File: src/rtl/led_pattern_ctrl.sv
// Multi-channel LED pattern generator: per-channel OFF/ON/PWM/ONESHOT on a shared prescaled tick.
// Optional LED_PATTERN_SHADOW_EN buffers PWM duty/period writes until the channel's next phase wrap.
module led_pattern_ctrl #(
  parameter int NR_CHANNELS = 3,
  parameter int PRESCALE    = 1000000,
  parameter int PERIOD_BITS = 8,
  parameter int ADDR_BITS   = 4
) (
  input  logic                       clk,
  input  logic                       reset,
  input  logic                       cfg_wr,
  input  logic                       cfg_rd,
  input  logic [ADDR_BITS-1:0]       cfg_addr,
  input  logic [2*PERIOD_BITS+1:0]   cfg_wdata,
  output logic [2*PERIOD_BITS+1:0]   cfg_rdata,
  output logic                       cfg_rvalid,
  input  logic                       restart,
  output logic                       tick,
  output logic [NR_CHANNELS-1:0]     led_out,
  output logic [NR_CHANNELS-1:0]     led_oe,
  output logic [NR_CHANNELS-1:0]     oneshot_done
);

  localparam int CNT_W = $clog2(PRESCALE);
  localparam logic [CNT_W-1:0] CNT_LAST = CNT_W'(PRESCALE - 1);
  localparam int CFG_W = 2 + 2 * PERIOD_BITS;

  typedef enum logic [1:0] {
    MODE_OFF     = 2'd0,
    MODE_ON      = 2'd1,
    MODE_PWM     = 2'd2,
    MODE_ONESHOT = 2'd3
  } mode_e;

  logic [CNT_W-1:0]       cnt_q, cnt_d;
  logic                   tick_q, tick_d;
  mode_e                  mode_q   [NR_CHANNELS];
  mode_e                  mode_d   [NR_CHANNELS];
  logic [PERIOD_BITS-1:0] duty_q   [NR_CHANNELS];
  logic [PERIOD_BITS-1:0] duty_d   [NR_CHANNELS];
  logic [PERIOD_BITS-1:0] period_q [NR_CHANNELS];
  logic [PERIOD_BITS-1:0] period_d [NR_CHANNELS];
  logic [PERIOD_BITS-1:0] phase_q  [NR_CHANNELS];
  logic [PERIOD_BITS-1:0] phase_d  [NR_CHANNELS];
`ifdef LED_PATTERN_SHADOW_EN
  logic [PERIOD_BITS-1:0] sduty_q   [NR_CHANNELS];
  logic [PERIOD_BITS-1:0] sduty_d   [NR_CHANNELS];
  logic [PERIOD_BITS-1:0] speriod_q [NR_CHANNELS];
  logic [PERIOD_BITS-1:0] speriod_d [NR_CHANNELS];
  logic [NR_CHANNELS-1:0] pend_q, pend_d;
`endif
  logic [NR_CHANNELS-1:0] out_q, out_d, oe_q, oe_d, done_q, done_d;
  logic [NR_CHANNELS-1:0] wr_hit, wrap;
  logic [CFG_W-1:0]       rdata_q, rdata_d;
  logic                   rvalid_q, rvalid_d;
  mode_e                  wr_mode;
  logic [PERIOD_BITS-1:0] wr_duty, wr_period;

  assign wr_mode   = mode_e'(cfg_wdata[1:0]);
  assign wr_duty   = cfg_wdata[PERIOD_BITS+1:2];
  assign wr_period = cfg_wdata[2*PERIOD_BITS+1:PERIOD_BITS+2];

  // restart suppresses both the tick pulse and any phase advance, so a shot restarts cleanly
  always_comb begin
    cnt_d  = cnt_q;
    tick_d = 1'b0;
    if (restart) begin
      cnt_d = '0;
    end else if (cnt_q == CNT_LAST) begin
      cnt_d  = '0;
      tick_d = 1'b1;
    end else begin
      cnt_d = cnt_q + 1'b1;
    end
  end

  always_comb begin
    wr_hit = '0;
    wrap   = '0;
    for (int i = 0; i < NR_CHANNELS; i++) begin
      wr_hit[i] = cfg_wr && (cfg_addr == ADDR_BITS'(i));
      wrap[i]   = tick_q && !restart && (phase_q[i] == period_q[i]);
    end
  end

  always_comb begin
    out_d  = '0;
    oe_d   = '0;
    done_d = '0;
`ifdef LED_PATTERN_SHADOW_EN
    pend_d = pend_q;
`endif
    for (int i = 0; i < NR_CHANNELS; i++) begin
      mode_d[i]   = mode_q[i];
      duty_d[i]   = duty_q[i];
      period_d[i] = period_q[i];
      phase_d[i]  = phase_q[i];
`ifdef LED_PATTERN_SHADOW_EN
      sduty_d[i]   = sduty_q[i];
      speriod_d[i] = speriod_q[i];
`endif
      if (tick_q && !restart)
        phase_d[i] = wrap[i] ? '0 : phase_q[i] + 1'b1;
      if (wrap[i] && mode_q[i] == MODE_ONESHOT && !wr_hit[i]) begin
        mode_d[i] = MODE_OFF;
        done_d[i] = 1'b1;
      end
`ifdef LED_PATTERN_SHADOW_EN
      if (wrap[i] && pend_q[i]) begin
        duty_d[i]   = sduty_q[i];
        period_d[i] = speriod_q[i];
        pend_d[i]   = 1'b0;
      end
`endif
      if (restart)
        phase_d[i] = '0;
      if (wr_hit[i]) begin
`ifdef LED_PATTERN_SHADOW_EN
        if (mode_q[i] == MODE_PWM) begin
          mode_d[i]    = wr_mode;
          sduty_d[i]   = wr_duty;
          speriod_d[i] = wr_period;
          pend_d[i]    = 1'b1;
        end else begin
          mode_d[i]   = wr_mode;
          duty_d[i]   = wr_duty;
          period_d[i] = wr_period;
          phase_d[i]  = '0;
          pend_d[i]   = 1'b0;
        end
`else
        mode_d[i]   = wr_mode;
        duty_d[i]   = wr_duty;
        period_d[i] = wr_period;
        phase_d[i]  = '0;
`endif
      end
      case (mode_q[i])
        MODE_ON: begin
          oe_d[i]  = 1'b1;
          out_d[i] = 1'b1;
        end
        MODE_PWM, MODE_ONESHOT: begin
          oe_d[i]  = 1'b1;
          out_d[i] = (phase_q[i] < duty_q[i]);
        end
        default: ;
      endcase
    end
  end

  // Read handshake: cfg_rd is a one-cycle request with no backpressure; cfg_rvalid pulses
  // exactly one cycle later alongside cfg_rdata, which then holds until the next read.
  always_comb begin
    rvalid_d = cfg_rd;
    rdata_d  = rdata_q;
    if (cfg_rd) begin
      rdata_d = '0;
      for (int i = 0; i < NR_CHANNELS; i++)
        if (cfg_addr == ADDR_BITS'(i))
          rdata_d = {phase_q[i], duty_q[i], mode_q[i]};
    end
  end

  always_ff @(posedge clk) begin
    if (reset) begin
      cnt_q    <= '0;
      tick_q   <= 1'b0;
      out_q    <= '0;
      oe_q     <= '0;
      done_q   <= '0;
      rdata_q  <= '0;
      rvalid_q <= 1'b0;
      for (int i = 0; i < NR_CHANNELS; i++) begin
        mode_q[i]   <= MODE_OFF;
        duty_q[i]   <= '0;
        period_q[i] <= '0;
        phase_q[i]  <= '0;
`ifdef LED_PATTERN_SHADOW_EN
        sduty_q[i]   <= '0;
        speriod_q[i] <= '0;
`endif
      end
`ifdef LED_PATTERN_SHADOW_EN
      pend_q <= '0;
`endif
    end else begin
      cnt_q    <= cnt_d;
      tick_q   <= tick_d;
      out_q    <= out_d;
      oe_q     <= oe_d;
      done_q   <= done_d;
      rdata_q  <= rdata_d;
      rvalid_q <= rvalid_d;
      for (int i = 0; i < NR_CHANNELS; i++) begin
        mode_q[i]   <= mode_d[i];
        duty_q[i]   <= duty_d[i];
        period_q[i] <= period_d[i];
        phase_q[i]  <= phase_d[i];
`ifdef LED_PATTERN_SHADOW_EN
        sduty_q[i]   <= sduty_d[i];
        speriod_q[i] <= speriod_d[i];
`endif
      end
`ifdef LED_PATTERN_SHADOW_EN
      pend_q <= pend_d;
`endif
    end
  end

  assign tick         = tick_q;
  assign led_out      = out_q;
  assign led_oe       = oe_q;
  assign oneshot_done = done_q;
  assign cfg_rdata    = rdata_q;
  assign cfg_rvalid   = rvalid_q;

endmodule

File: config.mk
export PLATFORM = asap7
export DESIGN_NAME = led_pattern_ctrl
export DESIGN_NICKNAME = d
export VERILOG_FILES = /design/src/rtl/led_pattern_ctrl.sv
export SDC_FILE = /design/constraint.sdc
export NUM_CORES = 1
export LEC_CHECK = 0
export BUFFER_PORTS_ARGS = -buffer_cell BUFx2_ASAP7_75t_R
export CAP_MARGIN = 20
export CORE_MARGIN = 1.5
export CORE_UTILIZATION = 62
export CORNER = BC
export DETAILED_ROUTE_END_ITERATION = 16
export PLACE_DENSITY = 0.84
export SYNTH_ARGS = -nofsm -noshare
export SYNTH_HDL_FRONTEND = slang
export SYNTH_SLANG_ARGS = --single-unit
export TNS_END_PERCENT = 10
File: constraint.sdc
# times in ps, capacitances in fF
create_clock -name clk -period 640 [get_ports clk]
set_clock_uncertainty 20 [all_clocks]
set_input_delay 128 -clock clk [delete_from_list [all_inputs] [get_ports clk]]
set_output_delay 128 -clock clk [all_outputs]
set_load 2 [all_outputs]
Yosys cells after proc, flatten, opt, wreduce, memory -nomap -nowiden
Memory sizes are Yosys's and may differ from the RTL's.
Cells that the tools add are included.
- register bits after elaboration: 49
- bits in writable memories: 78
- bits of input ports: 27
- output and inout port bits: 29
- logic and storage cells: 123
- memories: 4
- add/sub/neg operators: 4
- magnitude comparators: 3
- eq/ne operators: 15
- multiplexer cells: 52
- bitwise gates (word level): 12
- reductions and logical operators: 26
- memory list (name ; depth ; width ; rd ports ; clocked after Yosys merged registers in ; wr ports ; RTL line ; source):
    duty_q ; 3 ; 8 ; 3 ; 0 ; 3 ; 39 ; logic [PERIOD_BITS-1:0] duty_q [NR_CHANNELS];
    period_q ; 3 ; 8 ; 3 ; 0 ; 3 ; 41 ; logic [PERIOD_BITS-1:0] period_q [NR_CHANNELS];
    phase_q ; 3 ; 8 ; 3 ; 0 ; 3 ; 43 ; logic [PERIOD_BITS-1:0] phase_q [NR_CHANNELS];
    mode_q ; 3 ; 2 ; 3 ; 0 ; 3 ; 37 ; mode_e mode_q [NR_CHANNELS];
- operators by type and width (kind ; count):
    $mux W8 ; 27
    $mux W18 ; 3
    $add A8 B1 Y8 const B ; 3
    $eq A8 B8 Y1 ; 3
    $lt A8 B8 Y1 ; 3
    $add A20 B1 Y20 const B ; 1
    $eq A20 B20 Y1 const B ; 1
    $mux W2 ; 9
    $logic_and A1 B1 Y1 ; 13
    $eq A2 B2 Y1 const B ; 6
    $or A1 B1 Y1 ; 12
    $reduce_or A3 Y1 ; 4
    $mux W1 ; 10
    $reduce_or A2 Y1 ; 4
    $eq A2 B1 Y1 const B ; 3
    $pmux W1 S2 ; 3
    $eq A4 B1 Y1 const B ; 1
    $eq A4 B2 Y1 const B ; 1
    $logic_not A1 Y1 ; 4
    $logic_not A4 Y1 ; 1

Logic depth before layout (Yosys ltp)
Gate-level depths: netlist of the first run.
- depth after elaboration: 8
- depth in mapped cells: 7
- depth with buffers taken out: 5

Worst setup path after synthesis of the first run
OpenSTA, ideal clock, no wires.
- path type: input port to flip-flop
- from: in restart
- to: mem phase_q[2][7], in the netlist phase_q[0][23]
- library setup time: 15.3 ps
- arrival time: 270.3 ps
- required time: 604.7 ps
- path slack: 334.3 ps
- stages: 5
- path buffers: 0
- cells stage by stage: OR4x1 OR3x1 OR4x1 XOR2x2 AND4x1
- RTL lines (what ; RTL line ; source):
    start: declaration ; 17 ; input logic restart,
    end: declaration ; 43 ;

==> impl_results.md, run 1 <==
* Outcome: finished clean
* Number of routed nets with antenna violations at 0
* Final Non-Filler Cells at just under 800
* DR vias/cell at just over 8
* Slew margin rel. at between 40% and 50%
* Yosys reg bits at roughly 130
* Post-route minimum period at between 300 and 400 ps
* Initial DRT Pass Iterations at 4
* Area of the mapped netlist at between 90 and 100 um2
* Clock latency at the later pin of the worst-skew pair at a little over 60 ps
* CP peak stage delay at roughly 72 ps
* Vias in the first global route at 5745
* Vias at roughly 6400
* CP max-delay cell: INVx1
* Remaining Overflow, GRT at 0
* IO Pins at 56
* Critical path class: in -> reg
* Crit path launch: reset
* Clock Power Share at 49.1%
* Fin Setup TNS at 0 ps
* Synth top area cells: DFFHQNx1 41%, OA211x2 9.1%, NAND2x1 4.9%
* Comb power frac at between 8 and 9%
* Leakage at slightly above 0.06 uW
* Period utilization at a little over half
* Core area at approximately 140 um2
* Async set-reset flop share out of synthesis at 0%
* Clock Path Buffers at 2
* Int Pwr at between 500 and 600 uW
* CTS Buf Count at 17
* Fin. Hold Viols at 0
* Reg2reg setup slack at between 300 and 400 ps
* Synth top cells by count: 127 x DFFHQNx1, 75 x INVx1, 70 x OA211x2
* Die Wd at around 15 um
* Share of layout cells above drive strength 1 at a little under two fifths
* IO buf count at 55
* Clk slew on worst S/H paths at 10 ps
* Most frequent CP cell: OA21x2
* Final setup viols at 0
* Largest area contributor in the netlist: DFFHQNx1
* Area growth syn-to-layout at 9.22%
* Arr. time, crit path at 366 ps
* Mapped Cells at 660
* Class of the tightest hold or removal check: reg -> reg
* FF-to-FF Start: cnt_q[0]
* Register share of total power at a little over two fifths
* Worst Path Max Fanout at 39
* Post-DP HPWL at about 1300 um
* Post-synth top flop: DFFHQNx1
* Post-CTS Setup Bufs at 0
* WL final at about 1800 um
* Die height at approximately 15 um
* Root Driver: BUFx4
* Worst slew pin tran at roughly 170 ps
* CTS tree: done
* ANT cells at 0
* Sink Count at between 100 and 150
* Setup crit end kind: flop
* Placed Cells at 750
* Initial Utilization at approximately 63%
* Required time worst endpoint at 669 ps
* Resize count post-CTS at 0
* Maximum clock rate at roughly 3 GHz
* Nets at 708
* Htree depth at 4
* Switching share of power at 21.9%
* Post-DR wirelength/cell at 2.30 um
* Post-synthesis sequential area ratio at 41.1%
* Worst Reg-to-Reg Cells at 5
* Die footprint at ~230 um2
* Maxcap violations at 0
* Count leader, synth: DFFHQNx1
* Iteration-0 DRC Markers at approximately 260
* Dpl cell area at between 90 and 100 um2
* Pins over their slew limit at 0
* Cts hold-fix bufs at 0
* Final Wtd Congestion at 0.583
* Element type at the critical path start: primary input
* Setup repair after global routing missed its margin: false
* Synth Area per Inst at 0.137 um2
* Critical path destination: led_out[0]
* Count of warnings emitted by yosys at 5
* Pwr/cell area at 7720 mW/mm2
* Sw power at between 150 and 200 uW
* FF-to-FF End: cnt_q[18]
* Yosys top cell area share at 41.1%
* Cell variety after synth at 34
* VDD IR max at around 2.1 mV
* First-pass GRT wire length at ~2800 um
* Design area at roughly 98 um2
* Cell chain of the critical path: BUFx2 > INVx1 > BUFx3 > OA21x2 > OA21x2 > AO32x1 > AO21x1
* FP Rows at 44
* Global Route Usage Sum at 9.54%
* Total nets after synthesis at ~690
* Largest net degree at the start of global routing at 40
* Drt drc at 0
## power groups by stage
stage / registers (uW) / clock network [uW] / logic [uW]
after CTS: 325 / 374 / 61.5
after global routing: 325 / 385 / 64.0
after global placement: 334 / 0 / 60.4
after floorplan: 332 / 0 / 49.6
final: 325 / 373 / 61.7
after detailed placement: 334 / 0 / 61.3
## per-layer routing
metal / global-route usage [%] / up-vias / routed length, um
M1: - / 2397 / -
M7: 0 / - / 0
M6: 0 / 0 / 0
M4: 2.60 / 57 / 175
M3: 19.2 / 463 / 897
M5: 2.73 / 0 / 46
M2: 21.8 / 3474 / 680
## worst max-delay path: cells and delay by family
| kind | cells | cell delay [ps] |
|---|---|---|
| buf+inv | 3 | 153 |
| compound gates | 4 | 72 |
## sequential cells by signal, summed over array words and instances, names as in the netlist, 3 cells and up
signal / count
cnt_q: 20
cfg_rdata: 18
oneshot_done: 3
phase_q: 24
duty_q: 24
period_q: 24
led_out: 3
mode_q: 6
led_oe: 3
## area by class of cell
cell class | count | area [um2]
Clock buffer | 27 | 5.60
Clock inverter | 5 | 0.365
Fill cell | 703 | 44.6
Inverter | 75 | 3.28
Multi-Input combinational cell | 404 | 45.5
Sequential cell | 127 | 37.0
Tap cell | 88 | 2.57
Timing Repair Buffer | 56 | 4.10
## how the worst min path moves through the flow
stage,depth (start not counted),start,endpoint
2_1_floorplan,1,cfg_rdata[0],cfg_rdata[0]
3_3_place_gp,1,cfg_rdata[6],cfg_rdata[6]
3_5_place_dp,1,cfg_rdata[4],cfg_rdata[4]
4_1_cts,1,cfg_rdata[13],cfg_rdata[13]
5_1_grt,1,cfg_rdata[5],cfg_rdata[5]
6_report,1,cfg_rdata[13],cfg_rdata[13]
## placed cells by master (no fill, tap or decap), types with 3 or more instances in the layout
master	n
XOR2x2	22
BUFx4f	3
AO221x1	9
OA21x2	12
AND4x1	17
AND5x1	10
AND2x2	6
AO22x1	9
AND2x4	3
INVx1	75
AO21x1	10
OR5x1	4
AND3x1	24
XNOR2x2	10
OA22x2	23
NOR2x1	9
OR2x2	16
BUFx10	16
OR3x1	40
INVx3	5
BUFx2	56
DFFHQNx1	127
OA211x2	70
OAI21x1	11
BUFx12	4
AOI211x1	18
OR4x1	16
NAND2x1	50
AND3x2	7
## through the flow
step / utilization [%] / worst slack (ps) / total power, uW / hold WS [ps]
after floorplan: - / 334 / 382 / 20.2
after global placement: 64.6 / 251 / 394 / 21.8
after detailed placement: 64.6 / 244 / 395 / 21.5
after CTS: 68.8 / 309 / 761 / 22.6
after global routing: 68.8 / 299 / 774 / 23.6
final: 68.8 / 303 / 760 / 22.0
## logic make-up after synthesis
group	share of synthesized area [%]
AND/OR/NAND/NOR	21.4
AO/OA/AOI/OAI	23.1
buffers and inverters	8.43
flip-flops	41.1
XOR/XNOR	5.69
adder cells (fa/ha/maj)	0.291
No activity file was read; power rests on OpenSTA's default activity.
==> run 2, diff against run 1 <==
--- a/config.mk
+++ b/config.mk
@@ -8,10 +8,10 @@
 export BUFFER_PORTS_ARGS = -buffer_cell BUFx2_ASAP7_75t_R
 export CAP_MARGIN = 20
 export CORE_MARGIN = 1.5
-export CORE_UTILIZATION = 62
+export CORE_UTILIZATION = 54
 export CORNER = BC
 export DETAILED_ROUTE_END_ITERATION = 16
-export PLACE_DENSITY = 0.84
+export PLACE_DENSITY = 0.78
 export SYNTH_ARGS = -nofsm -noshare
 export SYNTH_HDL_FRONTEND = slang
 export SYNTH_SLANG_ARGS = --single-unit
==> constraint.sdc (replaced) <==
# times in ps, capacitances in fF
create_clock -name clk -period 300 [get_ports clk]
set_clock_uncertainty 20 [all_clocks]
set_input_delay 60 -clock clk [delete_from_list [all_inputs] [get_ports clk]]
set_output_delay 60 -clock clk [all_outputs]
set_load 2 [all_outputs]
==> impl_results.md, run 2 (same netlist as run 1, synthesis figures left out) <==
* Outcome: finished clean
* Die height at 15.9 um (+5.7%)
* CP peak stage delay at 50 ps (-22 ps)
* Worst Reg-to-Reg Cells at 5 (unchanged)
* Fin. Hold Viols at 0 (unchanged)
* Maximum clock rate at 3.97 GHz
* Int Pwr at 1200 uW (+100%)
* ANT cells at 0 (unchanged)
* Maxcap violations at 0 (unchanged)
* Arr. time, crit path at 290 ps (-76 ps)
* Design area at 99.4 um2 (+0.95%)
* Core area at 164 um2 (+14%)
* Post-DR wirelength/cell at 2.30 um (about the same)
* First-pass GRT wire length at 2860 um (+1.9%)
* Iteration-0 DRC Markers at 167 (-35%)
* Period utilization at a little over four fifths
* Switching share of power at 22.1% (+0.28 points)
* Post-route minimum period at between 200 and 300 ps
* CTS tree: done
* Most frequent cells in the layout: 127 x DFFHQNx1, 75 x INVx1, 70 x OA211x2
* Share of layout cells above drive strength 1 at 39.3% (+1.4 points)
* Post-DP HPWL at 1370 um (+6.1%)
* Commonest non-fill, non-tap cell in the layout: DFFHQNx1
* Critical path class: reg -> reg
* Hold Path Depth at 3 (+2)
* Largest registers: duty_q: 24 flops, period_q: 24 flops, phase_q: 24 flops
* Reg2reg setup slack at 48 ps (-337 ps)
* Leakage at 0.0623 uW (+1.3%)
* DR vias/cell at 7.88 (-3.5%)
* Element type at the critical path start: flop
* Pwr/cell area at 15500 mW/mm2 (+100%)
* Register share of total power at 44.9% (+2.1 points)
* Cell chain of the critical path: OR5x2 > OR2x2 > OR4x1 > OA21x2 > OA211x2
* Remaining Overflow, GRT at 0 (unchanged)
* VDD IR max at 4.41 mV (+110%)
* Clock Power Share at 46.2% (-2.9 points)
* Hold_sp: reset
* FF-to-FF Start: cnt_q[0]
* Area growth syn-to-layout at 10.3%
* Final Wtd Congestion at 0.593 (+1.9%)
* FP Rows at 47 (+6.8%)
* IO buf count at 55 (unchanged)
* Htree depth at 4 (unchanged)
* CP max-delay cell: DFFHQNx1
* Clock Path Buffers at 2 (unchanged)
* Worst Path Max Fanout at 19 (-51%)
* Initial DRT Pass Iterations at 4 (unchanged)
* WL final at 1850 um (+2.7%)
* Vias in the first global route at 5624 (-2.1%)
* Final setup viols at 0 (unchanged)
* Class of the tightest hold or removal check: in -> reg
* Multi-input gate area at 45.5 um2 (unchanged)
* Resize count post-CTS at 0 (unchanged)
* Hold path endpoint: oneshot_done[0]
* Die Wd at 15.9 um (+5.7%)
* Setup crit end kind: flop
* Vias at 6338 (-0.83%)
* Dpl cell area at 93.6 um2 (+1.2%)
* Pins over their slew limit at 0 (unchanged)
* Number of routed nets with antenna violations at 0 (unchanged)
* Nets at 727 (+2.7%)
* Comb power frac at 8.9% (+0.8 points)
* Global Route Usage Sum at 8.99% (-0.54 points)
* Slew margin rel. at 62.5% (+14 points)
* Die footprint at 253 um2 (+12%)
* Clock latency at the later pin of the worst-skew pair at 63 ps (about the same)
* Worst slew pin tran at 120 ps (-46.3 ps)
* IO Pins at 56 (unchanged)
* Sw power at 342 uW (+110%)
* Clk slew on worst S/H paths at 11 ps (about the same)
* Largest net degree at the start of global routing at 34 (-15%)
* Initial Utilization at 55.0% (-8.0 points)
* Drt drc at 0 (unchanged)
* Fill cells at 800 (+14%)
* FF-to-FF End: cnt_q[18]
* Required time worst endpoint at 338 ps (-331 ps)
* CTS Buf Count at 17 (unchanged)
* Register area at 37.0 um2 (unchanged)
* Fin Setup TNS at 0 ps (unchanged)
* Root Driver: BUFx4
* Sink Count at 127 (unchanged)
* Setup repair after global routing missed its margin: false
run 2: per-stage QoR:
| step | cells | total power [uW] | setup slack [ps] | utilization, % | hold WS, ps |
|---|---|---|---|---|---|
| after floorplan | 660 | 814 | 62.3 | - | 20.2 |
| after global placement | 767 | 844 | 39.7 | 57.2 | 21.8 |
| after detailed placement | 767 | 846 | 36.1 | 57.2 | 21.6 |
| after CTS | 801 | 1540 | 48.4 | 60.5 | 0.0317 |
| after global routing | 804 | 1570 | 40.2 | 60.7 | 0.575 |
| final | 804 | 1540 | 48.1 | 60.7 | 3.60 |
run 2: repair_timing:
action / CTS / global route
setup buffers: 0 / 0
hold endpoints to repair: 12 / 3
hold buffers: 5 / 3
run 2: final cells by class:
class | instances | area share, %
Clock buffer | 26 | 4.99
Sequential cell | 127 | 37.3
Tap cell | 94 | 2.76
Inverter | 75 | 3.30
Clock inverter | 3 | 0.220
Timing Repair Buffer | 75 | 5.68
Multi-Input combinational cell | 404 | 45.8
run 2: worst max path at each step:
stage                     startpoint              to  slack (ps)  cells after the start
after detailed placement     restart  phase_q[0][23]          36                      6
after floorplan              restart  phase_q[0][23]          62                      5
after global placement       restart  phase_q[0][23]          40                      6
after CTS                   cnt_q[0]       cnt_q[18]          48                      5
final                       cnt_q[0]       cnt_q[18]          48                      5
after global routing        cnt_q[0]       cnt_q[18]          40                      5
run 2: power groups by stage:
| stage | Clock [uW] | Combinational (uW) | Sequential, uW |
|---|---|---|---|
| finish | 714 | 137 | 693 |
| global route | 737 | 143 | 694 |
| CTS | 716 | 136 | 693 |
| detailed placement | 0 | 134 | 711 |
| global placement | 0 | 132 | 711 |
| floorplan | 0 | 106 | 709 |
run 2: layer usage:
layer / global-route usage [%] / wire length [um]
M7: 0 / 0
M5: 2.23 / 38
M4: 3.06 / 204
M3: 17.3 / 889
M2: 21.3 / 716
M6: 0 / 0
run 2: critical path: cells and delay by family (launching register included):
family | cells | cell delay, ps
DFF | 1 | 50
AOI/OAI and AO/OA | 2 | 78
and+or+nand+nor | 3 | 98
